===== config.mk =====
export PLATFORM = ihp-sg13g2
export DESIGN_NAME = seq_run_det_flat
export DESIGN_NICKNAME = d
export VERILOG_FILES = /design/src/rtl/seq_run_det_if.sv /design/src/rtl/seq_run_det.sv /design/src/flat_wrapper.sv
export SDC_FILE = /design/constraint.sdc
export NUM_CORES = 1
export LEC_CHECK = 0
export BUFFER_PORTS_ARGS = -buffer_cell sg13g2_buf_2
export CELL_PAD_IN_SITES_DETAIL_PLACEMENT = 1
export CELL_PAD_IN_SITES_GLOBAL_PLACEMENT = 1
export CORE_MARGIN = 25
export CORE_UTILIZATION = 46
export DETAILED_ROUTE_END_ITERATION = 6
export PLACE_DENSITY_LB_ADDON = 0.1
export SLEW_MARGIN = 20
export SYNTH_ARGS = -nofsm -noshare
export SYNTH_HDL_FRONTEND = slang
export SYNTH_SLANG_ARGS = --single-unit

===== constraint.sdc =====
create_clock -name clk -period 2.23 [get_ports clk]
set_input_delay 0.223 -clock clk [delete_from_list [all_inputs] [get_ports clk]]
set_output_delay 0.223 -clock clk [all_outputs]
set_load 0.02 [all_outputs]

===== src/rtl/seq_run_det_if.sv =====
// rtl/seq_run_det_if.sv - word stream and match report bundle for seq_run_det
interface seq_run_det_if #(
  parameter int W  = 4,
  parameter int N  = 3,
  parameter int CW = 16
);
  localparam int MW = $clog2(W + 1);
  localparam int RW = $clog2(N + 1);

  logic          en;
  logic          clr;
  logic [W-1:0]  d;
  logic          hit;
  logic [MW-1:0] mcnt;
  logic [CW-1:0] total;
  logic [RW-1:0] run;

  modport master (output en, clr, d, input hit, mcnt, total, run);
  modport slave  (input en, clr, d, output hit, mcnt, total, run);
endinterface


===== src/rtl/seq_run_det.sv =====
// rtl/seq_run_det.sv - run-of-N-ones detector over a word-sliced serial stream
module seq_run_det #(
  parameter int W       = 4,
  parameter int N       = 3,
  parameter bit OVERLAP = 1'b1,
  parameter int CW      = 16
) (
  input  logic          clk,
  input  logic          rst_b,
  seq_run_det_if.slave  bus
);
  localparam int MW = $clog2(W + 1);
  localparam int RW = $clog2(N + 1);
  // Sum width wide enough for either operand plus a carry, so saturation is exact.
  localparam int SW = ((CW > MW) ? CW : MW) + 1;
  localparam logic [RW-1:0] N_V     = RW'(N);
  localparam logic [CW-1:0] TOT_MAX = {CW{1'b1}};

  logic          r_hit;
  logic [MW-1:0] r_mcnt;
  logic [CW-1:0] r_total;
  logic [RW-1:0] r_run;

  logic [RW-1:0] w_run_nxt;
  logic [MW-1:0] w_cnt;
  logic [SW-1:0] w_sum;
  logic [CW-1:0] w_total_nxt;

  // Walk the word oldest-to-newest, carrying the run length from the previous word.
  always_comb begin
    w_run_nxt = r_run;
    w_cnt     = '0;
    for (int k = 0; k < W; k++) begin
      if (bus.d[k]) begin
        if (w_run_nxt != N_V) w_run_nxt = w_run_nxt + RW'(1);
        if (w_run_nxt == N_V) begin
          w_cnt = w_cnt + MW'(1);
          if (!OVERLAP) w_run_nxt = '0;
        end
      end else begin
        w_run_nxt = '0;
      end
    end
  end

  // Saturating accumulation of this word's matches into the running total.
  always_comb begin
    w_sum       = SW'(r_total) + SW'(w_cnt);
    w_total_nxt = (w_sum > SW'(TOT_MAX)) ? TOT_MAX : w_sum[CW-1:0];
  end

  // State and report registers; clear beats enable and drops the presented word.
  always_ff @(posedge clk or negedge rst_b) begin
    if (!rst_b) begin
      r_hit   <= 1'b0;
      r_mcnt  <= '0;
      r_total <= '0;
      r_run   <= '0;
    end else if (bus.clr) begin
      r_hit   <= 1'b0;
      r_mcnt  <= '0;
      r_total <= '0;
      r_run   <= '0;
    end else if (bus.en) begin
      r_hit   <= (w_cnt != '0);
      r_mcnt  <= w_cnt;
      r_total <= w_total_nxt;
      r_run   <= w_run_nxt;
    end else begin
      r_hit   <= 1'b0;
      r_mcnt  <= '0;
    end
  end

  assign bus.hit   = r_hit;
  assign bus.mcnt  = r_mcnt;
  assign bus.total = r_total;
  assign bus.run   = r_run;
endmodule


===== src/flat_wrapper.sv =====
// flat-port wrapper written by rule: the top's interface ports become plain ports
module seq_run_det_flat 
#(
  parameter int W       = 4,
  parameter int N       = 3,
  parameter bit OVERLAP = 1'b1,
  parameter int CW      = 16
)
  (clk, rst_b, bus_en, bus_clr, bus_d, bus_hit, bus_mcnt, bus_total, bus_run);
  seq_run_det_if #(.W(W), .N(N), .CW(CW)) bus_i ();
  input  logic clk;
  input  logic rst_b;
  input wire logic [$bits(bus_i.en)-1:0] bus_en;
  input wire logic [$bits(bus_i.clr)-1:0] bus_clr;
  input wire logic [$bits(bus_i.d)-1:0] bus_d;
  output wire logic [$bits(bus_i.hit)-1:0] bus_hit;
  output wire logic [$bits(bus_i.mcnt)-1:0] bus_mcnt;
  output wire logic [$bits(bus_i.total)-1:0] bus_total;
  output wire logic [$bits(bus_i.run)-1:0] bus_run;
  assign bus_i.en = bus_en;
  assign bus_i.clr = bus_clr;
  assign bus_i.d = bus_d;
  assign bus_hit = bus_i.hit;
  assign bus_mcnt = bus_i.mcnt;
  assign bus_total = bus_i.total;
  assign bus_run = bus_i.run;
  seq_run_det #(.W(W), .N(N), .OVERLAP(OVERLAP), .CW(CW)) u_core (.clk(clk), .rst_b(rst_b), .bus(bus_i));
endmodule

* After elaboration in Yosys (flattened, before gate mapping)
Index checks and enable logic that the tools add are counted.
** Storage, ports and cells
- Latch bits :: 0
- Memory bits (read-only) :: 0
- Bits in writable memories :: 0
- Memories :: 0
- Register bits after elaboration :: 22
- Output and inout port bits :: 22
- Word-level logic and storage cells :: 52
** Cells by class
- $mul :: 0
- Order comparisons :: 1
- Bitwise operators :: 0
- $add $sub $neg :: 8
- Div/mod/pow operators :: 0
- Muxes and demuxes :: 29
- Eq/ne operators :: 8
- Reduce and logical (&&, ||, !) cells :: 2
- Shifts and indexed selects :: 0
** Operator list (count)
- 16-bit two-way mux :: 3
- 2-bit two-way mux :: 14
- 3-bit two-way mux :: 8
- 16-bit by 3-bit adder with 17-bit output :: 1
- 17-bit by 16-bit greater-than comparator with 1-bit output (second input constant) :: 1
- 2-bit by 1-bit adder with 2-bit output (second input constant) :: 4
- 2-bit equality test (second input constant) :: 4
- 2-bit inequality test (second input constant) :: 4
- 3-bit by 1-bit adder with 3-bit output (second input constant) :: 2
- 1-bit two-way mux :: 4
- 3-bit nonzero test :: 1
- 1-bit by 1-bit adder with 2-bit output (second input constant) :: 1
- 2-bit nonzero test :: 1

* Depth between registers and ports, before layout
Gate-level depths: netlist of run 1.
- Depth after elaboration :: 23
- Gate-level depth with buffers :: 9
- Mapped depth without buffers :: 7

* Worst setup path after synthesis of run 1
No wires, ideal clock.
- Path type :: reg-to-reg
- Start :: reg u_core.r_run[0] (netlist: u_core.bus.run[0])
- End :: reg u_core.r_total[10] (netlist: u_core.bus.total[10])
- Period minus slack after synthesis :: 1.324 ns
- Data arrival time :: 1.195 ns
- Required time :: 2.101 ns
- Setup slack :: 0.906 ns
- Setup time :: 0.129 ns
- Cell stages (with the launch flop) :: 10
- Buffers on the path :: 2
- Path through :: dfrbpq_1 nor2b_1 mux2_1 a221oi_1 buf_2 o21ai_1 a21o_1 nand4_1 buf_4 o21ai_1
** On the way
- Word-level cells in the longest chain between the ends :: 23
- Elaborated cells between the ends (all ways) :: 39
- Classes of those cells :: add/sub (8); order compare (1); eq/ne (8); mux (22)
** Ends and longest elaborated chain
- start, declared :: line seq_run_det.sv:22 : logic [RW-1:0] r_run;
- start signal, assigned :: line seq_run_det.sv:68 : r_run <= w_run_nxt;
- 2-bit by 1-bit adder with 2-bit output / 2-bit inequality test (equally long branches) :: line seq_run_det.sv:35 : if (w_run_nxt != N_V) w_run_nxt = w_run_nxt + RW'(1);
- 2-bit two-way mux * :: line seq_run_det.sv:35
- 2-bit two-way mux * :: line seq_run_det.sv:34 : if (bus.d[k]) begin
- 2-bit two-way mux :: line seq_run_det.sv:34
- 2-bit by 1-bit adder with 2-bit output / 2-bit inequality test (equally long branches) :: line seq_run_det.sv:35
- 2-bit two-way mux :: line seq_run_det.sv:35
- 2-bit two-way mux (2 in series) :: line seq_run_det.sv:34
- 2-bit by 1-bit adder with 2-bit output / 2-bit inequality test (equally long branches) :: line seq_run_det.sv:35
- [6 not listed]
- 2-bit equality test :: line seq_run_det.sv:36 : if (w_run_nxt == N_V) begin
- 3-bit two-way mux :: line seq_run_det.sv:36
- 3-bit two-way mux * :: line seq_run_det.sv:34
- 16-bit by 3-bit adder with 17-bit output * :: line seq_run_det.sv:48 : w_sum = SW'(r_total) + SW'(w_cnt);
- 17-bit by 16-bit greater-than comparator with 1-bit output :: line seq_run_det.sv:49 : w_total_nxt = (w_sum > SW'(TOT_MAX)) ? TOT_MAX : w_sum[CW-1:0];
- 16-bit two-way mux * :: line seq_run_det.sv:49
- 16-bit two-way mux * :: line seq_run_det.sv:64 : end else if (bus.en) begin
- 16-bit two-way mux * :: line seq_run_det.sv:59 : end else if (bus.clr) begin
- end signal, assigned :: line seq_run_det.sv:67 : r_total <= w_total_nxt;
- end, declared :: line seq_run_det.sv:21 : logic [CW-1:0] r_total;
Every way passes the cells marked *; elsewhere a longest branch is shown, timed or not. The select of a mux whose other input is x is not followed.
A chain may end at the register's enable or synchronous reset.

* Final worst setup path of run 1
- Start :: reg u_core.r_total[3] (netlist: u_core.bus.total[3])
- End :: reg u_core.r_total[5] (netlist: u_core.bus.total[5])
** On the way
- Word-level cells in the longest chain between the ends :: 5
** Ends and longest elaborated chain (line)
- 16-bit by 3-bit adder with 17-bit output * :: seq_run_det.sv:48
- 17-bit by 16-bit greater-than comparator with 1-bit output :: seq_run_det.sv:49
- 16-bit two-way mux * :: seq_run_det.sv:49
- 16-bit two-way mux * :: seq_run_det.sv:64
- 16-bit two-way mux * :: seq_run_det.sv:59
Marked as above.

==> reports/qor.csv, run 1 <==
metric,value,unit
status,finished clean,
insertion_delay,0.20,ns
cts_buffers,5,
mostFrequentLayoutCells,"29 x buf_2, 22 x dfrbpq_1, 17 x a21oi_1, 16 x o21ai_1, 14 x nand2_1",
critical_path.max_stage_delay,0.34,ns
min_period,1.65,ns
antenna_cells,0,
worstSetupEndpoint,u_core.bus.total[5]$_DFFE_PN0P_,
die_y,122,um
routed_wl,5210,um
grt_max_degree,9,
switching_share,0.162,
track_usage,0.0526,
fillers,349,
fin_worst_skew,0.00961,ns
drc,0,
grt_pass1_vias,1287,
post_drt_wl_per_cell,26.9,um
rsz0062_at_grt,no,
syn_area_per_cell,15.3,um^2
criticalPathCategory,reg -> reg,
cts_buffer_depth,2,
final_util,0.559,
fin_crit_sh,0.740,
num_tap_cells,0,
p_leak,126,nW
whs,0.233,ns
worstMarginPinSlew,0.422,ns
r2r-start,u_core.bus.total[3]$_DFFE_PN0P_,
globalplace.congestion,0.479,
r2r_cells,7,
postCtsHoldBufs,0,
p_sw,0.123,mW
critical_path.max_fanout,8,
syn_nets,164,
firstDrtPassIters,4,
dp_hpwl,4110,um
clk_pin_slew,0.05,ns
startpoint,u_core.bus.total[3]$_DFFE_PN0P_,
drv_fanout,0,
cap_violations,0,
cp.required,2.29,ns
relSlewSlack,0.832,
critPathMostFrequentCell,nand4_1,
ys_warn_count,1,
internal_power,0.639,mW
area_delta_synth_final,14.0,%
drtIter0Drc,116,
vias,1219,
seq_power_share,0.707,
tritoncts,built,
ys_seq_elements,22,
start_util,0.490,
yosysUniqueCellTypes,33,
start_kind,flip-flop,
core,0.00487,mm^2
cts_resized,0,
num_rows,18,
htree_levels,2,
ff2ff_setup_slack,0.58,ns
die_w,122,um
fin_tns_setup,0,ns
hp-class,in -> reg,
setup_viol,0,
top_level_ports,30,
postRouteAntennaNets,0,
r2r_end,u_core.bus.total[5]$_DFFE_PN0P_,
cp_cell_sequence,"nand3_1, nor2_2, nand4_1, nor4_1, nand4_1, buf_1, o21ai_1",
power_frac_comb,0.059,
max-vdd-ir-drop,2680,uV
clockPowerShare,0.233,
cp-end-kind,flip-flop,
fp.dieArea,0.0149,mm^2
port_buffers,29,
clkSinkCount,22,
cts_root_buf,buf_4,
syn_inst,156,
grt_antenna_before_repair,0,
grt_pass1_wl,8480,um
power_density,280,mW/mm^2
seq_area_frac_synth,0.452,
slew_violations,0,
grt_overflow_total,0,
vias_per_cell,6.28,
cts_setup_buffers,0,
fin_nets,202,
final_common_cell,buf_2,
drive_above_1_share,0.216,
fmax,0.606,GHz
critical_path_arrival,1.71,ns
slowest_stage,nor4_1,
hold_viol_final,0,
syn_area,0.00238,mm^2
==> sequential cells by signal, summed over array words and instances (netlist names) <==
signal            flops
u_core.bus.total     16
u_core.bus.mcnt       3
u_core.bus.run        2
u_core.bus.hit        1
==> power by group through the flow <==
stage               combinational, mW  sequential, mW  clock [mW]
floorplan                      0.0222           0.548           0
global placement               0.0435           0.546           0
detailed placement             0.0451           0.546           0
CTS                            0.0453           0.539       0.183
global route                   0.0505           0.539       0.201
finish                         0.0452           0.539       0.178
==> layout make-up <==
type / instances / area (um^2) / area share
Clock inverter: 2 / 10.9 / 0.00401
Sequential cell: 22 / 1080 / 0.397
Timing Repair Buffer: 38 / 328 / 0.121
Clock buffer: 5 / 72.6 / 0.0267
Inverter: 10 / 56.2 / 0.0207
Multi-Input combinational cell: 117 / 1170 / 0.431
==> worst min path at each step <==
stage | startpoint | endpoint | slack [ns] | cells after the start
2_1_floorplan | rst_b | u_core.bus.hit$_DFF_PN0_ | 0.32 | 0
3_3_place_gp | u_core.bus.run[0]$_DFFE_PN0P_ | u_core.bus.run[0]$_DFFE_PN0P_ | 0.33 | 2
5_1_grt | rst_b | u_core.bus.total[10]$_DFFE_PN0P_ | 0.23 | 1
6_report | bus_d[3] | u_core.bus.run[0]$_DFFE_PN0P_ | 0.23 | 3
3_5_place_dp | u_core.bus.run[1]$_DFFE_PN0P_ | u_core.bus.run[1]$_DFFE_PN0P_ | 0.34 | 2
4_1_cts | bus_d[3] | u_core.bus.run[0]$_DFFE_PN0P_ | 0.23 | 3
==> cell usage after synthesis, drive strengths merged <==
cell	instances	area [um^2]
nand2b	3	32.7
o21ai	16	145
or3	1	12.7
nand4	5	54.4
and4	2	29.0
nor4	2	21.8
nor2	10	76.2
a221oi	1	14.5
mux2	1	18.1
dfrbpq	22	1080
a22oi	1	10.8
nor3	5	59.9
and2	5	47.2
nand3	10	90.7
and3	2	25.4
nand3b	1	12.7
xnor2	8	116
a21oi	19	183
inv	10	56.2
buf	7	78.0
or4	1	14.5
a21o	4	50.8
nand2	14	102
nor2b	6	54.4
==> worst max-delay path: cells and delay by family, from the launching register on <==
kind	cells	cell delay, ns
AO/OA/AOI/OAI	1	0.07
buffers and inverters	1	0.18
flip-flops	1	0.24
AND/OR/NAND/NOR	5	1.03
==> cell families after synthesis <==
kind of cell,after synthesis,synth area share
AND/OR/NAND/NOR,67,0.266
AO/OA/AOI/OAI,41,0.170
multiplexers,1,0.00761
flip-flops,22,0.452
buffers and inverters,17,0.0563
XOR/XNOR,8,0.0487
==> per-stage QoR <==
| step | cells | setup slack [ns] | total power, mW | instance area [um^2] |
|---|---|---|---|---|
| floorplan | 156 | 0.906 | 0.571 | 2380 |
| global placement | 187 | 0.567 | 0.590 | 2630 |
| detailed placement | 187 | 0.500 | 0.592 | 2630 |
| CTS | 194 | 0.614 | 0.767 | 2720 |
| global route | 194 | 0.403 | 0.790 | 2720 |
| finish | 194 | 0.581 | 0.762 | 2720 |
==> routing by layer <==
metal   vias to the layer above  wire [um]  global-route usage
Metal1                      637          -                   -
Metal2                      566       2930               0.143
Metal3                       16       2200              0.0756
Metal4                        0         81                   0
Metal5                        -          0                   0
(Power assumes the default switching activity.)
==> run 2, diff against run 1 <==
- ABC_AREA: default -> 1
- CORE_UTILIZATION: 46 -> 42
- clock period: 2.23 -> 1.6 ns (I/O delays scaled with it)
==> run 2 against run 1 <==
Against the previous run: the run now ends with negative setup slack unresolved; sequential cell count unchanged; core utilization up 4.5 points; global-route usage about the same; largest cell class unchanged.
==> reports/qor.csv, run 2 <==
metric,value,unit
status,"complete, but fails checks",
failed_checks,negative setup slack,
cts_root_buf,buf_4,
tritoncts,built,
largest_reg_flops,16,
whs,0.0920,ns
cts_buffers,5,
syn_nets,183,
ff2ff_setup_slack,-0.47,ns
hold_path_startpoint,bus_clr,
hp-class,in -> reg,
dp_hpwl,4640,um
grt_antenna_before_repair,0,
fin_tns_setup,-7.00,ns
grt_max_degree,9,
routed_wl,6730,um
seq_area_frac_synth,0.449,
mostFrequentLayoutCells,"49 x buf_1, 35 x buf_2, 34 x nand2_1, 21 x inv_1, 20 x dfrbpq_1",
rsz0062_at_grt,yes,
insertion_delay,0.20,ns
fmax,0.484,GHz
vias,1512,
power_density,341,mW/mm^2
final_common_cell,buf_1,
ys_warn_count,1,
p_leak,119,nW
syn_inst,175,
globalplace.congestion,0.497,
die_w,126,um
antenna_cells,0,
dpl_cell_area,0.00294,mm^2
r2r_cells,22,
die_y,126,um
grt_pass1_wl,9190,um
synth_top_area_cell,dfrbpq_1,
drtIter0Drc,136,
critical_path.max_fanout,4,
drv_fanout,0,
synthFlopType,dfrbpq_1,
r2r_end,u_core.bus.hit$_DFF_PN0_,
place_inst,235,
criticalPathCategory,reg -> reg,
clk_pin_slew,0.05,ns
fillers,411,
final_util,0.603,
hold_end,u_core.bus.total[15]$_DFFE_PN0P_,
dp_slack,-0.414,ns
yosysUniqueCellTypes,22,
postRouteAntennaNets,0,
drive_above_1_share,0.303,
fin_worst_skew,0.0110,ns
setup_viol,18,
clkSinkCount,22,
ys_seq_elements,22,
relSlewSlack,0.903,
track_usage,0.0521,
syn_area_per_cell,13.7,um^2
fp.dieArea,0.0158,mm^2
cp.required,1.67,ns
worstMarginPinSlew,0.244,ns
drc,0,
port_buffers,29,
htree_levels,2,
start_kind,flip-flop,
grt_overflow_total,0,
grt_pass1_vias,1438,
synth_top_area_frac,0.449,
yosys-top-cells-area,"dfrbpq_1 45%, nand2_1 14%, o21ai_1 5.3%",
max-vdd-ir-drop,4500,uV
firstDrtPassIters,4,
cp-end-kind,flip-flop,
hold_depth,2,
syn_area,0.00240,mm^2
core,0.00538,mm^2
cap_violations,0,
fin_crit_sh,1.29,
yosysMostFrequentCell,nand2_1,
setup_slack,-0.467,ns
design_area,0.00324,mm^2
synth_common_cells,"46 x nand2_1, 22 x dfrbpq_1, 20 x inv_1",
fin_nets,272,
top_level_ports,30,
hold_viol_final,0,
num_tap_cells,0,
min_period,2.07,ns
critical_path_arrival,2.14,ns
cts_buffer_depth,2,
instances_no_fill,264,
r2r-start,u_core.bus.run[1]$_DFFE_PN0P_,
slew_violations,0,
start_util,0.447,
num_rows,19,
area_delta_synth_final,35.0,%
vias_per_cell,5.73,
p_total,1.11,mW
post_drt_wl_per_cell,25.5,um
## run 2: cell types whose count changed in the layout (fill, tap and decap cells not counted), sizes merged, moves of 3 or more
cell / delta
a21oi: -8
inv: +12
a21o: -4
nand2b: +6
nor2: +3
buf: +47
nand2: +36
and2: -5
## run 2: timing repair
item / 4_1_cts / 5_1_grt
hold buffers: 0 / 0
resized for setup: 9 / 8
pin swaps: 7 / 5
cloned: 0 / 0
endpoints found under the setup margin: 16 / 16
setup buffers: 3 / 19
endpoints found under the hold margin: 0 / 0
## run 2: worst max-delay path by stage
stage               cells after the start  slack, ns                     startpoint                         endpoint
finish                                 22      -0.47  u_core.bus.run[1]$_DFFE_PN0P_         u_core.bus.hit$_DFF_PN0_
global route                           15      -0.68  u_core.bus.run[1]$_DFFE_PN0P_  u_core.bus.total[2]$_DFFE_PN0P_
CTS                                    20      -0.24  u_core.bus.run[1]$_DFFE_PN0P_  u_core.bus.total[3]$_DFFE_PN0P_
detailed placement                     22      -0.41                       bus_d[1]  u_core.bus.total[3]$_DFFE_PN0P_
global placement                       22      -0.31                       bus_d[1]  u_core.bus.total[1]$_DFFE_PN0P_
floorplan                              20      -0.27  u_core.bus.run[1]$_DFFE_PN0P_  u_core.bus.total[9]$_DFFE_PN0P_
## run 2: logic make-up (layout without fill, tap and decap cells)
family	Yosys count	count (layout)	share of synthesized area
buffers and inverters	25	114	0.0665
AND/OR/NAND/NOR	94	94	0.334
AO/OA/AOI/OAI	25	25	0.0967
XOR/XNOR	9	9	0.0544
flip-flops	22	22	0.449
## run 2: critical path: stages (launching register included)
cell	delay, ns
dfrbpq_2	0.23
nand4_1	0.19
nand2_1	0.09
nand2_2	0.06
nand2_2	0.06
buf_1	0.09
buf_1	0.08
buf_1	0.08
buf_1	0.08
buf_1	0.07
buf_1	0.07
buf_1	0.07
buf_1	0.07
buf_1	0.07
buf_1	0.07
buf_1	0.06
buf_1	0.06
buf_1	0.07
buf_1	0.07
buf_1	0.07
buf_1	0.07
buf_2	0.09
a21oi_1	0.08
## run 2: routing by layer
layer,track usage,routed length [um]
Metal3,0.0769,2710
Metal5,0,0
Metal2,0.139,3670
Metal4,0,340
## run 2: cell type report
| type | instances | area (um^2) | share of cell area |
|---|---|---|---|
| flip-flops and latches | 22 | 1080 | 0.333 |
| clock inverters | 2 | 10.9 | 0.00336 |
| multi-input cells | 128 | 1250 | 0.385 |
| repair buffers | 85 | 697 | 0.215 |
| inverters | 22 | 132 | 0.0408 |
| clock buffers | 5 | 72.6 | 0.0224 |
## run 2: where the power goes
group          total (mW)  switching, mW  internal (mW)
clock               0.251          0.132          0.119
combinational      0.0991         0.0619         0.0371
sequential          0.756        0.00359          0.752
==> run 3, diff against run 2 <==
- BUFFER_PORTS_ARGS: -buffer_cell sg13g2_buf_2 -> -buffer_cell sg13g2_buf_4
- CORE_ASPECT_RATIO: default -> 1.2
- clock period: 1.6 -> 2.1 ns (I/O delays scaled with it)
==> run 3 against run 2 <==
Against the previous run: the run now ends clean; core utilization fell by 1.4 points; global-route usage is 0.15 points lower; clock power decreased by 24%; via count fell by 10%; critical endpoint is now u_core.bus.total[5]$_DFFE_PN0P_; critical path depth shrank 2; count of clock-buffer cells in the layout unchanged; sequential power decreased by 24%; sequential cell count unchanged; sequential share of layout area is 0.59 points higher; critical path type unchanged; maximum frequency grew 6.8%; final area shrank 1.7%.
==> reports/qor.csv, run 3 (synthesized netlist as in run 2, its figures left out) <==
metric,value,unit
status,finished clean,
power_density,263,mW/mm^2
critical_path_arrival,2.01,ns
critical_path.max_stage_delay,0.22,ns
track_usage,0.0506,
globalplace.congestion,0.489,
fin_worst_skew,0.00386,ns
relSlewSlack,0.871,
criticalPathCategory,reg -> reg,
cts_buffers,5,
fillers,383,
core,0.00541,mm^2
postCtsHoldBufs,0,
p_total,0.839,mW
grt_antenna_before_repair,0,
setup_viol,0,
fin_nets,246,
die_y,133,um
cp-end-kind,flip-flop,
antenna_cells,0,
area_delta_synth_final,32.7,%
cts_buffer_depth,2,
grt_overflow_total,0,
clkSinkCount,22,
top_level_ports,30,
drtIter0Drc,76,
slowest_stage,dfrbpq_2,
htree_levels,2,
critPathMostFrequentCell,nand2_2,
max-vdd-ir-drop,4270,uV
cp_cell_sequence,"inv_4, nand2_1, nand2_2, nand2_2, nand2_1, nand2_1, nand2_2, nor2_2, a21oi_2, nor2b_2, nor2b_2, nor3_2, nand3_1, nor3_2, nand3_1, nor2_2, nand2_2, buf_8, a21oi_1, nand2b_1",
clk_pin_slew,0.05,ns
vias_per_cell,5.69,
num_tap_cells,0,
fp.dieArea,0.0158,mm^2
p_leak,133,nW
dp_hpwl,4400,um
post_drt_wl_per_cell,24.9,um
die_w,119,um
slew_violations,0,
min_period,1.93,ns
tritoncts,built,
port_buffers,29,
mostFrequentLayoutCells,"39 x nand2_1, 34 x buf_4, 28 x buf_1, 21 x inv_1, 20 x dfrbpq_1",
hold_viol_final,0,
critical_path.max_fanout,6,
vias,1355,
drv_fanout,0,
grt_max_degree,9,
worstMarginPinSlew,0.324,ns
hp-class,in -> reg,
insertion_delay,0.19,ns
start_kind,flip-flop,
firstDrtPassIters,4,
routed_wl,5920,um
cts_root_buf,buf_4,
fin_crit_sh,0.921,
largest_reg_flops,16,
cap_violations,0,
grt_pass1_vias,1310,
fmax,0.517,GHz
drive_above_1_share,0.282,
start_util,0.444,
postRouteAntennaNets,0,
final_common_cell,nand2_1,
final_util,0.589,
drc,0,
cp.required,2.18,ns
grt_pass1_wl,8770,um
num_rows,21,
[run 3: cell types whose count changed in the layout (fill, tap and decap cells not counted), moves of 4 or more]
cell,previous run,this run
buf_2,35,0
buf_4,5,34
nand2_1,34,39
a21oi_2,6,2
a21oi_1,5,9
buf_1,49,28
nand2_2,16,11
[run 3: worst max-delay path: cells and delay by family (launching register included)]
family | cells | cell delay [ns]
AO/OA/AOI/OAI | 2 | 0.12
buffers and inverters | 2 | 0.14
flip-flops | 1 | 0.22
AND/OR/NAND/NOR | 16 | 1.34
[run 3: metal layers]
metal	part of all wire	routed length, um	vias up	track usage
Metal5	0	0	-	0
Metal3	0.37	2180	32	0.0695
Metal1	-	-	700	-
Metal2	0.60	3560	623	0.142
Metal4	0.029	174	0	0
[run 3: what timing repair did]
item                       in CTS  in global routing
setup endpoints to repair      12                 16
pin swaps                       3                 17
setup buffers                   4                 15
resized for setup               1                 19
[run 3: worst paths after layout]
path	to	from	slack, ns	depth (start not counted)
max in group asynchronous	u_core.bus.run[1]$_DFFE_PN0P_	rst_b	1.56	2
worst min-delay path	u_core.bus.total[15]$_DFFE_PN0P_	bus_clr	0.15	2
worst min register to register	u_core.bus.total[13]$_DFFE_PN0P_	u_core.bus.total[13]$_DFFE_PN0P_	0.33	2
worst max-delay path	u_core.bus.total[5]$_DFFE_PN0P_	u_core.bus.run[1]$_DFFE_PN0P_	0.17	20
worst max register to register	u_core.bus.total[5]$_DFFE_PN0P_	u_core.bus.run[1]$_DFFE_PN0P_	0.17	20
min in group asynchronous	u_core.bus.mcnt[2]$_DFF_PN0_	rst_b	0.23	1
[run 3: cell type report]
type,count,area [um^2],share of cell area
flip-flops and latches,22,1080,0.339
clock inverters,2,10.9,0.00341
multi-input cells,128,1220,0.382
repair buffers,59,671,0.211
inverters,22,132,0.0415
clock buffers,5,72.6,0.0228
[run 3: where the power goes]
part / switching (mW) / internal [mW]
sequential: 0.00275 / 0.573
clock: 0.0995 / 0.0908
combinational: 0.0442 / 0.0287
[run 3: per-stage QoR]
step           hold slack [ns]  worst slack, ns  area, um^2  TNS [ns]  std cells
4_1_cts                  0.144           0.0105        3000         0        224
6_report                 0.148            0.166        3190         0        238
3_5_place_dp             0.318           -0.123        2880     -1.12        213
2_1_floorplan            0.263            0.210        2400         0        175
5_1_grt                  0.138          -0.0811        3190    -0.663        238
3_3_place_gp             0.313           0.0536        2880         0        213
